### src/rtl/i2c_reg_target_if.sv
// Bus pins and register-port bundle shared by the I2C target and
// whatever drives the bus / hosts the register bank.
interface i2c_reg_target_if #(
  parameter int PTR_W = 8
);
  logic             scl_in;
  logic             sda_in;
  logic             sda_oe;
  logic [PTR_W-1:0] reg_addr;
  logic [7:0]       reg_wdata;
  logic             reg_wr;
  logic             reg_rd;
  logic [7:0]       reg_rdata;

  modport master (
    output scl_in, sda_in, reg_rdata,
    input  sda_oe, reg_addr, reg_wdata,
    input  reg_wr, reg_rd
  );

  modport slave (
    input  scl_in, sda_in, reg_rdata,
    output sda_oe, reg_addr, reg_wdata,
    output reg_wr, reg_rd
  );
endinterface

### src/rtl/i2c_reg_target.sv
// I2C register target: 7-bit addressed responder mapping bus bytes
// onto a single-cycle register port (pointer, write, read).
module i2c_reg_target #(
  parameter logic [6:0] TARGET_ADDR = 7'h50,
  parameter int         PTR_W       = 8
) (
  input  logic            clk,
  input  logic            rst_n,
  i2c_reg_target_if.slave bus,
  output logic            busy,
  output logic            addr_hit
);

  typedef enum logic [3:0] {
    IDLE,
    ADDR,
    ADDR_ACK,
    PTR_BYTE,
    WR_BYTE,
    WR_ACK,
    RD_BYTE,
    RD_ACK,
    WAIT_STOP
  } state_t;

  state_t           state, state_n;
  logic [1:0]       scl_q, sda_q;
  logic             scl_d, sda_d;
  logic [3:0]       cnt, cnt_n;
  logic [7:0]       sh, sh_n;
  logic             rw, rw_n;
  logic             oe, oe_n;
  logic [PTR_W-1:0] addr, addr_n;
  logic [7:0]       wdata, wdata_n;
  logic             wr, wr_n;
  logic             rd, rd_n;
  logic             busy_n, hit_n;

  logic       scl_s, sda_s;
  logic       scl_rise, scl_fall;
  logic       start, stop;
  logic [7:0] rx;

  assign scl_s    = scl_q[1];
  assign sda_s    = sda_q[1];
  assign scl_rise = scl_s & ~scl_d;
  assign scl_fall = ~scl_s & scl_d;
  assign start    = scl_s & scl_d & sda_d & ~sda_s;
  assign stop     = scl_s & scl_d & ~sda_d & sda_s;
  assign rx       = {sh[6:0], sda_s};

  assign bus.sda_oe    = oe;
  assign bus.reg_addr  = addr;
  assign bus.reg_wdata = wdata;
  assign bus.reg_wr    = wr;
  assign bus.reg_rd    = rd;

  // Synchronisers reset to the idle-high bus level
  always_ff @(posedge clk or negedge rst_n) begin
    if (!rst_n) begin
      scl_q    <= 2'b11;
      sda_q    <= 2'b11;
      scl_d    <= 1'b1;
      sda_d    <= 1'b1;
      state    <= IDLE;
      cnt      <= '0;
      sh       <= '0;
      rw       <= 1'b0;
      oe       <= 1'b0;
      addr     <= '0;
      wdata    <= '0;
      wr       <= 1'b0;
      rd       <= 1'b0;
      busy     <= 1'b0;
      addr_hit <= 1'b0;
    end else begin
      scl_q    <= {scl_q[0], bus.scl_in};
      sda_q    <= {sda_q[0], bus.sda_in};
      scl_d    <= scl_s;
      sda_d    <= sda_s;
      state    <= state_n;
      cnt      <= cnt_n;
      sh       <= sh_n;
      rw       <= rw_n;
      oe       <= oe_n;
      addr     <= addr_n;
      wdata    <= wdata_n;
      wr       <= wr_n;
      rd       <= rd_n;
      busy     <= busy_n;
      addr_hit <= hit_n;
    end
  end

  always_comb begin
    state_n = state;
    cnt_n   = cnt;
    sh_n    = rd ? bus.reg_rdata : sh;
    rw_n    = rw;
    oe_n    = oe;
    addr_n  = wr ? addr + PTR_W'(1) : addr;
    wdata_n = wdata;
    wr_n    = 1'b0;
    rd_n    = 1'b0;
    busy_n  = busy;
    hit_n   = addr_hit;

    if (start) begin
      state_n = ADDR;
      cnt_n   = '0;
      busy_n  = 1'b1;
      hit_n   = 1'b0;
      oe_n    = 1'b0;
    end else if (stop) begin
      state_n = IDLE;
      busy_n  = 1'b0;
      hit_n   = 1'b0;
      oe_n    = 1'b0;
    end else begin
      unique case (state)
        IDLE: ;
        ADDR: begin
          if (scl_rise && cnt != 4'd8) begin
            sh_n  = rx;
            cnt_n = cnt + 4'd1;
          end else if (scl_fall && cnt == 4'd8) begin
            cnt_n = '0;
            rw_n  = sh[0];
            if (sh[7:1] == TARGET_ADDR) begin
              state_n = ADDR_ACK;
              oe_n    = 1'b1;
              hit_n   = 1'b1;
              rd_n    = sh[0];
            end else begin
              state_n = WAIT_STOP;
              oe_n    = 1'b0;
            end
          end
        end
        ADDR_ACK: begin
          if (scl_fall) begin
            if (rw) begin
              state_n = RD_BYTE;
              oe_n    = ~sh[7];
              sh_n    = {sh[6:0], 1'b0};
              cnt_n   = 4'd1;
            end else begin
              state_n = PTR_BYTE;
              oe_n    = 1'b0;
              cnt_n   = '0;
            end
          end
        end
        PTR_BYTE, WR_BYTE: begin
          if (scl_rise && cnt != 4'd8) begin
            sh_n  = rx;
            cnt_n = cnt + 4'd1;
            if (cnt == 4'd7) begin
              if (state == PTR_BYTE) begin
                addr_n = PTR_W'(rx);
              end else begin
                wdata_n = rx;
                wr_n    = 1'b1;
              end
            end
          end else if (scl_fall && cnt == 4'd8) begin
            state_n = WR_ACK;
            oe_n    = 1'b1;
          end
        end
        WR_ACK: begin
          if (scl_fall) begin
            state_n = WR_BYTE;
            oe_n    = 1'b0;
            cnt_n   = '0;
          end
        end
        RD_BYTE: begin
          if (scl_fall) begin
            if (cnt == 4'd8) begin
              state_n = RD_ACK;
              oe_n    = 1'b0;
              cnt_n   = '0;
            end else begin
              oe_n  = ~sh[7];
              sh_n  = {sh[6:0], 1'b0};
              cnt_n = cnt + 4'd1;
            end
          end
        end
        // First bit of the next byte goes out on the falling edge
        RD_ACK: begin
          if (scl_rise) begin
            if (!sda_s) begin
              state_n = RD_BYTE;
              addr_n  = addr + PTR_W'(1);
              rd_n    = 1'b1;
              cnt_n   = '0;
            end else begin
              state_n = WAIT_STOP;
            end
          end
        end
        WAIT_STOP: oe_n = 1'b0;
        default: begin
          state_n = IDLE;
          oe_n    = 1'b0;
        end
      endcase
    end
  end

endmodule
### src/flat_wrapper.sv
// flat-port wrapper written by rule: the top's interface ports become plain ports
module i2c_reg_target_flat 
#(
  parameter logic [6:0] TARGET_ADDR = 7'h50,
  parameter int         PTR_W       = 8
)
  (clk, rst_n, busy, addr_hit, bus_scl_in, bus_sda_in, bus_reg_rdata, bus_sda_oe, bus_reg_addr, bus_reg_wdata, bus_reg_wr, bus_reg_rd);
  i2c_reg_target_if #(.PTR_W(PTR_W)) bus_i ();
  input  logic clk;
  input  logic rst_n;
  output logic busy;
  output logic addr_hit;
  input wire logic [$bits(bus_i.scl_in)-1:0] bus_scl_in;
  input wire logic [$bits(bus_i.sda_in)-1:0] bus_sda_in;
  input wire logic [$bits(bus_i.reg_rdata)-1:0] bus_reg_rdata;
  output wire logic [$bits(bus_i.sda_oe)-1:0] bus_sda_oe;
  output wire logic [$bits(bus_i.reg_addr)-1:0] bus_reg_addr;
  output wire logic [$bits(bus_i.reg_wdata)-1:0] bus_reg_wdata;
  output wire logic [$bits(bus_i.reg_wr)-1:0] bus_reg_wr;
  output wire logic [$bits(bus_i.reg_rd)-1:0] bus_reg_rd;
  assign bus_i.scl_in = bus_scl_in;
  assign bus_i.sda_in = bus_sda_in;
  assign bus_i.reg_rdata = bus_reg_rdata;
  assign bus_sda_oe = bus_i.sda_oe;
  assign bus_reg_addr = bus_i.reg_addr;
  assign bus_reg_wdata = bus_i.reg_wdata;
  assign bus_reg_wr = bus_i.reg_wr;
  assign bus_reg_rd = bus_i.reg_rd;
  i2c_reg_target #(.TARGET_ADDR(TARGET_ADDR), .PTR_W(PTR_W)) u_core (.clk(clk), .rst_n(rst_n), .bus(bus_i), .busy(busy), .addr_hit(addr_hit));
endmodule
### config.mk
export PLATFORM = ihp-sg13g2
export DESIGN_NAME = i2c_reg_target_flat
export DESIGN_NICKNAME = d
export VERILOG_FILES = /design/src/rtl/i2c_reg_target_if.sv /design/src/rtl/i2c_reg_target.sv /design/src/flat_wrapper.sv
export SDC_FILE = /design/constraint.sdc
export NUM_CORES = 1
export LEC_CHECK = 0
export ABC_AREA = 1
export BUFFER_PORTS_ARGS = -buffer_cell sg13g2_buf_2
export CAP_MARGIN = 15
export CORE_ASPECT_RATIO = 1.1
export CORE_UTILIZATION = 30
export DETAILED_ROUTE_END_ITERATION = 7
export SYNTH_ARGS = -nofsm -noshare
export SYNTH_HDL_FRONTEND = slang
export SYNTH_SLANG_ARGS = --single-unit
### constraint.sdc
create_clock -name clk -period 2.3 [get_ports clk]
set_input_delay 0.115 -clock clk [delete_from_list [all_inputs] [get_ports clk]]
set_output_delay 0.115 -clock clk [all_outputs]
set_load 0.02 [all_outputs]
==> key figures, run 1 <==
Outcome
  • Status: finished, final reports clean

Clock network
  • Clock-pin slew on the worst setup and hold paths: 0.05 ns
  • Clock buffer depth: 2
  • Clock Latency Late Sink: 0.23 ns
  • H-tree levels: 3
  • # hold bufs at CTS: 2
  • Clk sink count: 44
  • CTS Root Cell: buf_4
  • Postcts setup bufs: 0
  • Post-CTS Resized: 0
  • CTS tree: built
  • CTS Buf Count: 9

Cells and area
  • Finished Layout Cells: 397
  • Most common cell after layout, fill and taps aside: nand2_1
  • Most frequent cells in the layout: 86 x nand2_1, 46 x nor2_1, 44 x dfrbpq_1
  • Number of antenna diodes: 0
  • Final net count: 407
  • Final core occ: 35.1%
  • Number of fillers in the final layout: 971
  • Share of layout cells above drive strength 1: 18.6%
  • Register area: 0.00216 sq mm
  • Area occupied by multi-input gates: 0.00220 sq mm
  • Area Growth Syn to Fin: 11.9%

Worst setup path
  • Startpoint Class: flip-flop
  • CP Buf/Inv Count: 2
  • RR Endpoint: u_core.rw$_DFFE_PN0P_
  • Critical path's largest stage delay: 0.38 ns
  • Crit Path Class: reg2reg
  • CP endpoint kind: flip-flop
  • Crit-path max FO: 8
  • Worst Path Required: 2.40 ns
  • Worst path depth: 7
  • Worst EP arrival: 1.44 ns
  • Crit path max-delay family: simple AND/OR/NAND/NOR gates
  • Crit path cell chain: inv_1 -> nor4_1 -> nor2_2 -> buf_1 -> nand3_1 -> nand2_1 -> o21ai_1
  • Critical-path top delay cell: nor4_1
  • Worst R2R Setup Slack: 0.96 ns
  • Worst reg2reg path depth: 7
  • R2R Path Start: u_core.sda_q[1]$_DFF_PN1_

Timing
  • Slew Viols, Final: 0
  • RSZ-0062 raised after global routing: no
  • Clock Skew: 0.00621 ns
  • Fin crit period: 1.34 ns
  • Tcrit/Tclk final: 58.1%
  • Setup TNS: 0 ns
  • Final Setup Violations: 0
  • Max-fanout violation count: 0
  • Fmax: 748 MHz
  • Slew headroom: 81.6%
  • Slew @ Worst Pin: 0.462 ns
  • Final hold vios: 0

Logic synthesis
  • Post-synthesis register bit count: 44
  • Synth cell types: 23
  • Register area share after synthesis: 46.9%
  • Synth Cell Area: 0.00460 sq mm
  • Syn Area/Cell: 13.6 sq um
  • Syn Inst Count: 338
  • Synth Warn #: 1
  • Mapped Nets: 350

Power
  • PwrDens: 335 mW/mm^2
  • Static leakage: 614 nW
  • Maximum vdd drop: 0.00333 V

Drt
  • DR vias: 2307
  • Routed wire per std cell: 21.8 microns
  • Initial DRC Count: 99
  • Residual DRC: 0
  • Routed Antenna Nets: 0
  • Total Wirelength: 8.64 mm
  • Via-to-Cell Ratio: 5.81
  • DRT Pass-1 Iters: 4

Placed design
  • Placed cell count: 382
  • Final RePlAce weighted congestion: 0.480
  • DP HPWL: 6.88 mm
  • IO buf count: 32

Global route
  • Vias in the first global route: 2354
  • Initial antenna violation count: 0
  • Gr usage total: 4.86%
  • Metal3 Usage GRT: 7.61%
  • Largest net degree at the start of global routing: 9
  • Grt Metal4 use: 0.0747%
  • Gr busiest metal: Metal2
  • Grt ovf: 0
  • First-pass GRT wire length: 13.9 mm
  • Grt Metal2 use: 12.4%

Floorplanning
  • N_taps: 0
  • Die Wd: 153 microns
  • Core area: 0.0147 sq mm
  • Initial Util: 31.3%
  • Total die area: 0.0252 sq mm
  • FP Rows: 33
  • I/O pins: 33
  • Die Ht: 165 microns

Job
  • Maxcap violations: 0

Hold path
  • Hold Crit Class: in2async
## cells by family after synthesis
family,after synthesis,synth area share [%]
XOR/XNOR,8,2.53
buffers and inverters,37,5.25
AO/OA/AOI/OAI,38,7.78
flip-flops,44,46.9
AND/OR/NAND/NOR,211,37.5
## power by group
part | internal [mW] | switching, mW
combinational | 0.0732 | 0.124
sequential | 1.15 | 0.0525
clock | 0.149 | 0.172
total | 1.38 | 0.349
## cell usage after synthesis
| cell type | count | area (sq um) |
|---|---|---|
| o21ai_1 | 13 | 118 |
| nand3_1 | 31 | 281 |
| nand2_1 | 86 | 624 |
| a221oi_1 | 1 | 14.5 |
| nand2b_1 | 8 | 72.6 |
| buf_4 | 2 | 29.0 |
| nor2b_1 | 4 | 36.3 |
| nand4_1 | 2 | 21.8 |
| nor3_1 | 8 | 72.6 |
| a22oi_1 | 2 | 21.7 |
| inv_1 | 25 | 136 |
| nor2_2 | 14 | 152 |
| nand2_2 | 10 | 109 |
| a21oi_1 | 21 | 191 |
| xnor2_1 | 5 | 72.6 |
| a21o_1 | 1 | 12.7 |
| nor2_1 | 46 | 334 |
| buf_1 | 1 | 7.26 |
| inv_2 | 8 | 58.1 |
| xor2_1 | 3 | 43.5 |
| inv_4 | 1 | 10.9 |
| dfrbpq_1 | 44 | 2160 |
| nor4_1 | 2 | 21.8 |
## per-stage QoR
stage	instance area [sq um]	power, mW	worst slack [ns]	hold WS, ns
floorplan	4600	1.34	1.18	0.166
global placement	4960	1.41	0.948	0.184
detailed placement	4960	1.42	1.01	0.185
CTS	5140	1.74	0.978	0.109
global route	5140	1.80	0.804	0.0990
finish	5140	1.73	0.963	0.120
## worst register-to-register path, stage delays in order, from the launching register on
cell      delay, ns
dfrbpq_1       0.23
inv_1          0.10
nor4_1         0.38
nor2_2         0.14
buf_1          0.17
nand3_1        0.08
nand2_1        0.06
o21ai_1        0.04
## flip-flops by register name, indices dropped and copies added (netlist names)
| register | flops |
|---|---|
| u_core.bus.reg_addr | 8 |
| u_core.bus.reg_wdata | 8 |
| u_core.sh | 8 |
| u_core.cnt | 4 |
| u_core.state | 4 |
| u_core.scl_q | 2 |
| u_core.sda_q | 2 |
| u_core.addr_hit | 1 |
| u_core.bus.reg_rd | 1 |
| u_core.bus.reg_wr | 1 |
| u_core.bus.sda_oe | 1 |
| u_core.busy | 1 |
| u_core.rw | 1 |
| u_core.scl_d | 1 |
| u_core.sda_d | 1 |
## per-layer routing
metal   vias up  share of wire (%)  routed length [microns]
Metal4        2                3.0                      261
Metal2     1024                 52                     4520
Metal1     1234                  -                        -
Metal5        -               0.31                       27
Metal3       47                 44                     3820
## how the worst max path moves through the flow
stage	startpoint	to	slack (ns)
2_1_floorplan	u_core.bus.reg_addr[0]$_DFF_PN0_	u_core.bus.reg_addr[6]$_DFF_PN0_	1.18
3_3_place_gp	u_core.sda_q[1]$_DFF_PN1_	u_core.rw$_DFFE_PN0P_	0.95
3_5_place_dp	u_core.sda_q[1]$_DFF_PN1_	u_core.rw$_DFFE_PN0P_	1.01
4_1_cts	u_core.state[1]$_DFFE_PN0P_	u_core.bus.reg_addr[7]$_DFF_PN0_	0.98
5_1_grt	u_core.state[1]$_DFFE_PN0P_	u_core.bus.reg_addr[5]$_DFF_PN0_	0.80
6_report	u_core.sda_q[1]$_DFF_PN1_	u_core.rw$_DFFE_PN0P_	0.96
## layout make-up
class	count	share of cell area, %
flip-flops and latches	44	41.9
multi-input cells	257	42.8
inverters	34	3.99
clock buffers	9	2.54
repair buffers	49	8.40
clock inverters	4	0.423
Note: power is estimated with default switching activity, not from simulation.
==> run 2, diff against run 1 <==
==> constraint.sdc (replaced) <==
create_clock -name clk -period 1.22 [get_ports clk]
set_input_delay 0.061 -clock clk [delete_from_list [all_inputs] [get_ports clk]]
set_output_delay 0.061 -clock clk [all_outputs]
set_load 0.02 [all_outputs]
==> key figures, run 2 (synthesis results as in run 1) <==
Cells and area
  • Most frequent cells in the layout: 82 x nand2_1, 45 x nor2_1, 42 x buf_1
  • Area Growth Syn to Fin: 20.1%
  • Number of antenna diodes: 0 (unchanged)
  • Final net count: 443 (+8.8%)
  • Final core occ: 37.6% (+2.6 points)
  • Share of layout cells above drive strength 1: 22.9% (+4.2 points)
  • Most common cell after layout, fill and taps aside: nand2_1

Timing
  • Setup TNS: 0 ns (unchanged)
  • Final Setup Violations: 0 (unchanged)
  • Fin crit period: 1.15 ns (-0.191 ns)
  • Max-fanout violation count: 0 (unchanged)
  • Final hold vios: 0 (unchanged)
  • Fmax: 873 MHz (+17%)
  • Final WS setup: 0.0747 ns (-0.889 ns)
  • Slew headroom: 91.1% (+9.5 points)
  • RSZ-0062 raised after global routing: yes
  • Tcrit/Tclk final: 93.9% (+36 points)
  • Slew @ Worst Pin: 0.223 ns (-0.239 ns)
  • Clock Skew: 0.00754 ns (+0.00132 ns)
  • Slew Viols, Final: 0 (unchanged)

Global route
  • Gr usage total: 5.04% (+0.17 points)
  • First-pass GRT wire length: 14.4 mm (+4.0%)
  • Vias in the first global route: 2498 (+6.1%)
  • Grt ovf: 0 (unchanged)
  • Largest net degree at the start of global routing: 9 (unchanged)
  • Initial antenna violation count: 0 (unchanged)

Power
  • Power Total: 3.31 mW (+92%)
  • Static leakage: 589 nW (-4.0%)
  • Maximum vdd drop: 0.0106 V (+220%)
  • PwrDens: 599 mW/mm^2 (+79%)

Placed design
  • DP HPWL: 6.95 mm (+0.90%)
  • IO buf count: 32 (unchanged)
  • Final RePlAce weighted congestion: 0.487 (+1.5%)
  • Pre-CTS WS: 0.0363 ns (-0.978 ns)

Floorplanning
  • Total die area: 0.0252 sq mm (unchanged)
  • I/O pins: 33 (unchanged)
  • Die Ht: 165 microns (unchanged)
  • Die Wd: 153 microns (unchanged)
  • FP Rows: 33 (unchanged)
  • Initial Util: 31.3% (unchanged)
  • Core area: 0.0147 sq mm (unchanged)
  • N_taps: 0 (unchanged)

Worst setup path
  • Worst reg2reg path depth: 10 (+3)
  • Worst R2R Setup Slack: 0.07 ns (-0.89 ns)
  • Crit-path max FO: 7 (-1)
  • CP endpoint kind: flip-flop
  • Startpoint Class: flip-flop
  • R2R Path Start: u_core.state[1]$_DFFE_PN0P_
  • Crit Path Class: reg2reg
  • Worst Path Required: 1.34 ns (-1.06 ns)
  • Worst EP arrival: 1.26 ns (-0.18 ns)
  • RR Endpoint: u_core.sh[6]$_DFF_PN0_

Clock network
  • CTS tree: built
  • H-tree levels: 3 (unchanged)
  • Clk sink count: 44 (unchanged)
  • Clock-pin slew on the worst setup and hold paths: 0.05 ns (about the same)
  • Clock Latency Late Sink: 0.23 ns (about the same)
  • CTS Root Cell: buf_4
  • CTS Buf Count: 9 (unchanged)
  • Clock buffer depth: 2 (unchanged)

Drt
  • Routed Antenna Nets: 0 (unchanged)
  • DRT Pass-1 Iters: 5 (+1)
  • Routed wire per std cell: 20.8 microns (-4.4%)
  • Total Wirelength: 9.01 mm (+4.3%)
  • Residual DRC: 0 (unchanged)
  • Via-to-Cell Ratio: 5.66 (-2.6%)
  • DR vias: 2451 (+6.2%)
  • Initial DRC Count: 142 (+43%)

Job
  • Maxcap violations: 0 (unchanged)

Outcome
  • Status: finished, final reports clean

Hold path
  • Hold Crit Class: in2async
-- run 2: layout make-up --
class / count / area [sq um]
flip-flops and latches: 44 / 2170
inverters: 34 / 205
fillers: 982 / 9150
clock inverters: 4 / 21.8
clock buffers: 9 / 131
multi-input cells: 257 / 2240
repair buffers: 85 / 753
-- run 2: worst max-delay path, cell delays in order, from the launching register on --
cell      delay (ns)
dfrbpq_2        0.24
nor2_2          0.09
inv_2           0.04
nor2_2          0.03
nor2_2          0.11
nand2_2         0.08
nand2_2         0.06
nand2_2         0.10
nor2_2          0.16
nand2_1         0.09
nand2_1         0.05
-- run 2: repair_timing --
| action | in CTS | in global routing |
|---|---|---|
| setup endpoints to repair | 0 | 29 |
| setup buffers | 0 | 21 |
| resized for setup | 0 | 18 |
| hold buffers | 2 | 0 |
| endpoints found under the hold margin | 2 | 0 |
-- run 2: power breakdown --
group | internal, mW | switching [mW]
logic | 0.161 | 0.239
clock network | 0.281 | 0.339
registers | 2.18 | 0.106
total | 2.62 | 0.685
-- run 2: worst max-delay path by stage --
stage,start,endpoint,slack [ns]
final,u_core.state[1]$_DFFE_PN0P_,u_core.sh[6]$_DFF_PN0_,0.07
after global routing,u_core.state[1]$_DFFE_PN0P_,u_core.sh[4]$_DFF_PN0_,-0.03
after CTS,u_core.state[1]$_DFFE_PN0P_,u_core.sh[7]$_DFF_PN0_,0.02
after detailed placement,u_core.state[1]$_DFFE_PN0P_,u_core.sh[1]$_DFF_PN0_,0.04
after global placement,u_core.state[2]$_DFFE_PN0P_,u_core.cnt[2]$_DFFE_PN0P_,0.05
after floorplan,u_core.bus.reg_addr[0]$_DFF_PN0_,u_core.bus.reg_addr[6]$_DFF_PN0_,0.1
-- run 2: stage by stage --
stage               instances  area [sq um]  hold slack (ns)
finish                    433          5520           0.0863
detailed placement        398          5100            0.169
CTS                       413          5280           0.0837
floorplan                 338          4600            0.112
global placement          398          5100            0.169
global route              433          5520           0.0689
-- run 2: layer usage --
metal / share of wire (%) / routed length [microns] / up-vias / GRT usage (%)
Metal5: 0 / 0 / - / 0
Metal4: 1.9 / 169 / 0 / 0
Metal3: 46 / 4170 / 27 / 8.33
Metal2: 52 / 4660 / 1119 / 12.3
Metal1: - / - / 1305 / -
==> run 3, diff against run 2 <==
--- a/config.mk
+++ b/config.mk
@@ -11,6 +11,7 @@
 export CORE_ASPECT_RATIO = 1.1
 export CORE_UTILIZATION = 30
 export DETAILED_ROUTE_END_ITERATION = 7
+export RECOVER_POWER = 100
 export SYNTH_ARGS = -nofsm -noshare
 export SYNTH_HDL_FRONTEND = slang
 export SYNTH_SLANG_ARGS = --single-unit
==> key figures, run 3 (synthesis results as in run 1) <==
Worst setup path
  • Setup crit end: u_core.sh[6]$_DFF_PN0_
  • Worst EP arrival: 1.26 ns (about the same)
  • Crit-path max FO: 7 (unchanged)
  • R2R Path Start: u_core.state[1]$_DFFE_PN0P_
  • Worst Path Required: 1.34 ns (about the same)
  • Worst R2R Setup Slack: 0.08 ns (about the same)
  • CP endpoint kind: flip-flop
  • Worst reg2reg path depth: 10 (unchanged)
  • Startpoint Class: flip-flop
  • Crit Path Class: reg2reg
  • RR Endpoint: u_core.sh[6]$_DFF_PN0_
  • Worst Setup SP: u_core.state[1]$_DFFE_PN0P_

Drt
  • Total Wirelength: 8.98 mm (-0.36%)
  • DRT Pass-1 Iters: 4 (-1)
  • Initial DRC Count: 116 (-18%)
  • Wire length on Metal2: 4.62 mm (-0.97%)
  • Routed Antenna Nets: 0 (unchanged)
  • Metal3 routed WL: 4.15 mm (-0.50%)
  • DR top layer: Metal4
  • Via-to-Cell Ratio: 5.69 (+0.57%)
  • Metal4 wire len: 204 microns (+21%)
  • DR vias: 2465 (+0.57%)
  • Routed wire per std cell: 20.7 microns (-0.36%)
  • Residual DRC: 0 (unchanged)

Cells and area
  • Most frequent cells in the layout: 82 x nand2_1, 65 x buf_1, 46 x nor2_1
  • Number of antenna diodes: 0 (unchanged)
  • Most common cell after layout, fill and taps aside: nand2_1
  • Share of layout cells above drive strength 1: 17.3% (-5.5 points)
  • Area Growth Syn to Fin: 19.1%
  • Final net count: 443 (unchanged)
  • Finished Layout Cells: 433 (unchanged)

Placed design
  • Placed cell count: 398 (unchanged)
  • IO buf count: 32 (unchanged)
  • Final RePlAce weighted congestion: 0.487 (unchanged)
  • DP HPWL: 6.95 mm (unchanged)

Global route
  • Vias in the first global route: 2498 (unchanged)
  • Largest net degree at the start of global routing: 9 (unchanged)
  • Initial antenna violation count: 0 (unchanged)
  • Grt ovf: 0 (unchanged)
  • Gr usage total: 5.04% (unchanged)
  • First-pass GRT wire length: 14.4 mm (unchanged)

Timing
  • Slew Viols, Final: 0 (unchanged)
  • Fin crit period: 1.14 ns (-0.00211 ns)
  • Clock Skew: 0.00839 ns (+0.000850 ns)
  • Max-fanout violation count: 0 (unchanged)
  • Tcrit/Tclk final: 93.7% (-0.17 points)
  • Slew headroom: 90.7% (-0.38 points)
  • Final hold vios: 0 (unchanged)
  • Slew @ Worst Pin: 0.233 ns (+0.00962 ns)
  • Final Setup Violations: 0 (unchanged)
  • Fmax: 875 MHz (+0.18%)
  • RSZ-0062 raised after global routing: yes
  • Worst hold slack: 0.0966 ns (+0.0103 ns)

Clock network
  • H-tree levels: 3 (unchanged)
  • Clock Latency Late Sink: 0.23 ns (about the same)
  • Clk sink count: 44 (unchanged)
  • CTS Buf Count: 9 (unchanged)
  • Clock-pin slew on the worst setup and hold paths: 0.05 ns (about the same)
  • Clock buffer depth: 2 (unchanged)
  • CTS Root Cell: buf_4
  • CTS tree: built

Floorplanning
  • FP Rows: 33 (unchanged)
  • Initial Util: 31.3% (unchanged)
  • Core area: 0.0147 sq mm (unchanged)
  • Die Wd: 153 microns (unchanged)
  • Total die area: 0.0252 sq mm (unchanged)
  • I/O pins: 33 (unchanged)
  • N_taps: 0 (unchanged)
  • Die Ht: 165 microns (unchanged)

Power
  • PwrDens: 604 mW/mm^2 (+0.74%)
  • Power Total: 3.31 mW (about the same)
  • Static leakage: 589 nW (about the same)
  • Maximum vdd drop: 0.0106 V (+0.40%)

Outcome
  • Status: finished, final reports clean

Job
  • Maxcap violations: 0 (unchanged)

Hold path
  • Hold Crit Class: in2reg
-- run 3: cell type report --
cell class / instances / area (sq um)
inverters: 34 / 205
fillers: 992 / 9190
clock buffers: 9 / 131
multi-input cells: 257 / 2240
repair buffers: 85 / 711
flip-flops and latches: 44 / 2170
clock inverters: 4 / 21.8
-- run 3: report_power, final --
| group | total, mW | internal [mW] | switching (mW) |
|---|---|---|---|
| Combinational | 0.398 | 0.159 | 0.239 |
| Clock | 0.620 | 0.281 | 0.338 |
| Sequential | 2.29 | 2.18 | 0.106 |
| Total | 3.31 | 2.62 | 0.684 |
-- run 3: what timing repair did --
item                       4_1_cts  5_1_grt
setup buffers                    0       21
hold endpoints to repair         2        0
setup endpoints to repair        0       29
hold buffers                     2        0
gates resized for setup          0       18
-- run 3: per-stage QoR --
step / util, % / TNS [ns] / cell area [sq um] / worst slack, ns
3_5_place_dp: 34.8 / 0 / 5100 / 0.0363
2_1_floorplan: - / 0 / 4600 / 0.0993
6_report: 37.3 / 0 / 5480 / 0.0768
5_1_grt: 37.3 / -0.0958 / 5480 / -0.0268
3_3_place_gp: 34.8 / 0 / 5100 / 0.0481
4_1_cts: 36.0 / 0 / 5280 / 0.0187
-- run 3: worst max-delay path: stages (launching register included) --
cell and delay, ns:
dfrbpq_2 0.24, nor2_2 0.09, inv_2 0.04, nor2_2 0.03, nor2_2 0.11, nand2_2 0.08, nand2_2 0.06, nand2_2 0.10
nor2_2 0.16, nand2_1 0.09, nand2_1 0.05
-- run 3: metal layers --
metal   track usage (%)  vias up
Metal1                -     1305
Metal2             12.3     1117
Metal3             8.33       43
Metal4                0        0
Metal5                0        -
-- run 3: worst min path at each step --
stage                startpoint                        end  slack (ns)  cells after the start
6_report       bus_reg_rdata[5]     u_core.sh[5]$_DFF_PN0_         0.1                      5
5_1_grt        bus_reg_rdata[3]     u_core.sh[3]$_DFF_PN0_        0.07                      5
4_1_cts                   rst_n  u_core.cnt[2]$_DFFE_PN0P_        0.08                      1
3_5_place_dp         bus_scl_in  u_core.scl_q[0]$_DFF_PN1_        0.17                      2
3_3_place_gp         bus_scl_in  u_core.scl_q[0]$_DFF_PN1_        0.17                      2
2_1_floorplan        bus_scl_in  u_core.scl_q[0]$_DFF_PN1_        0.11                      1
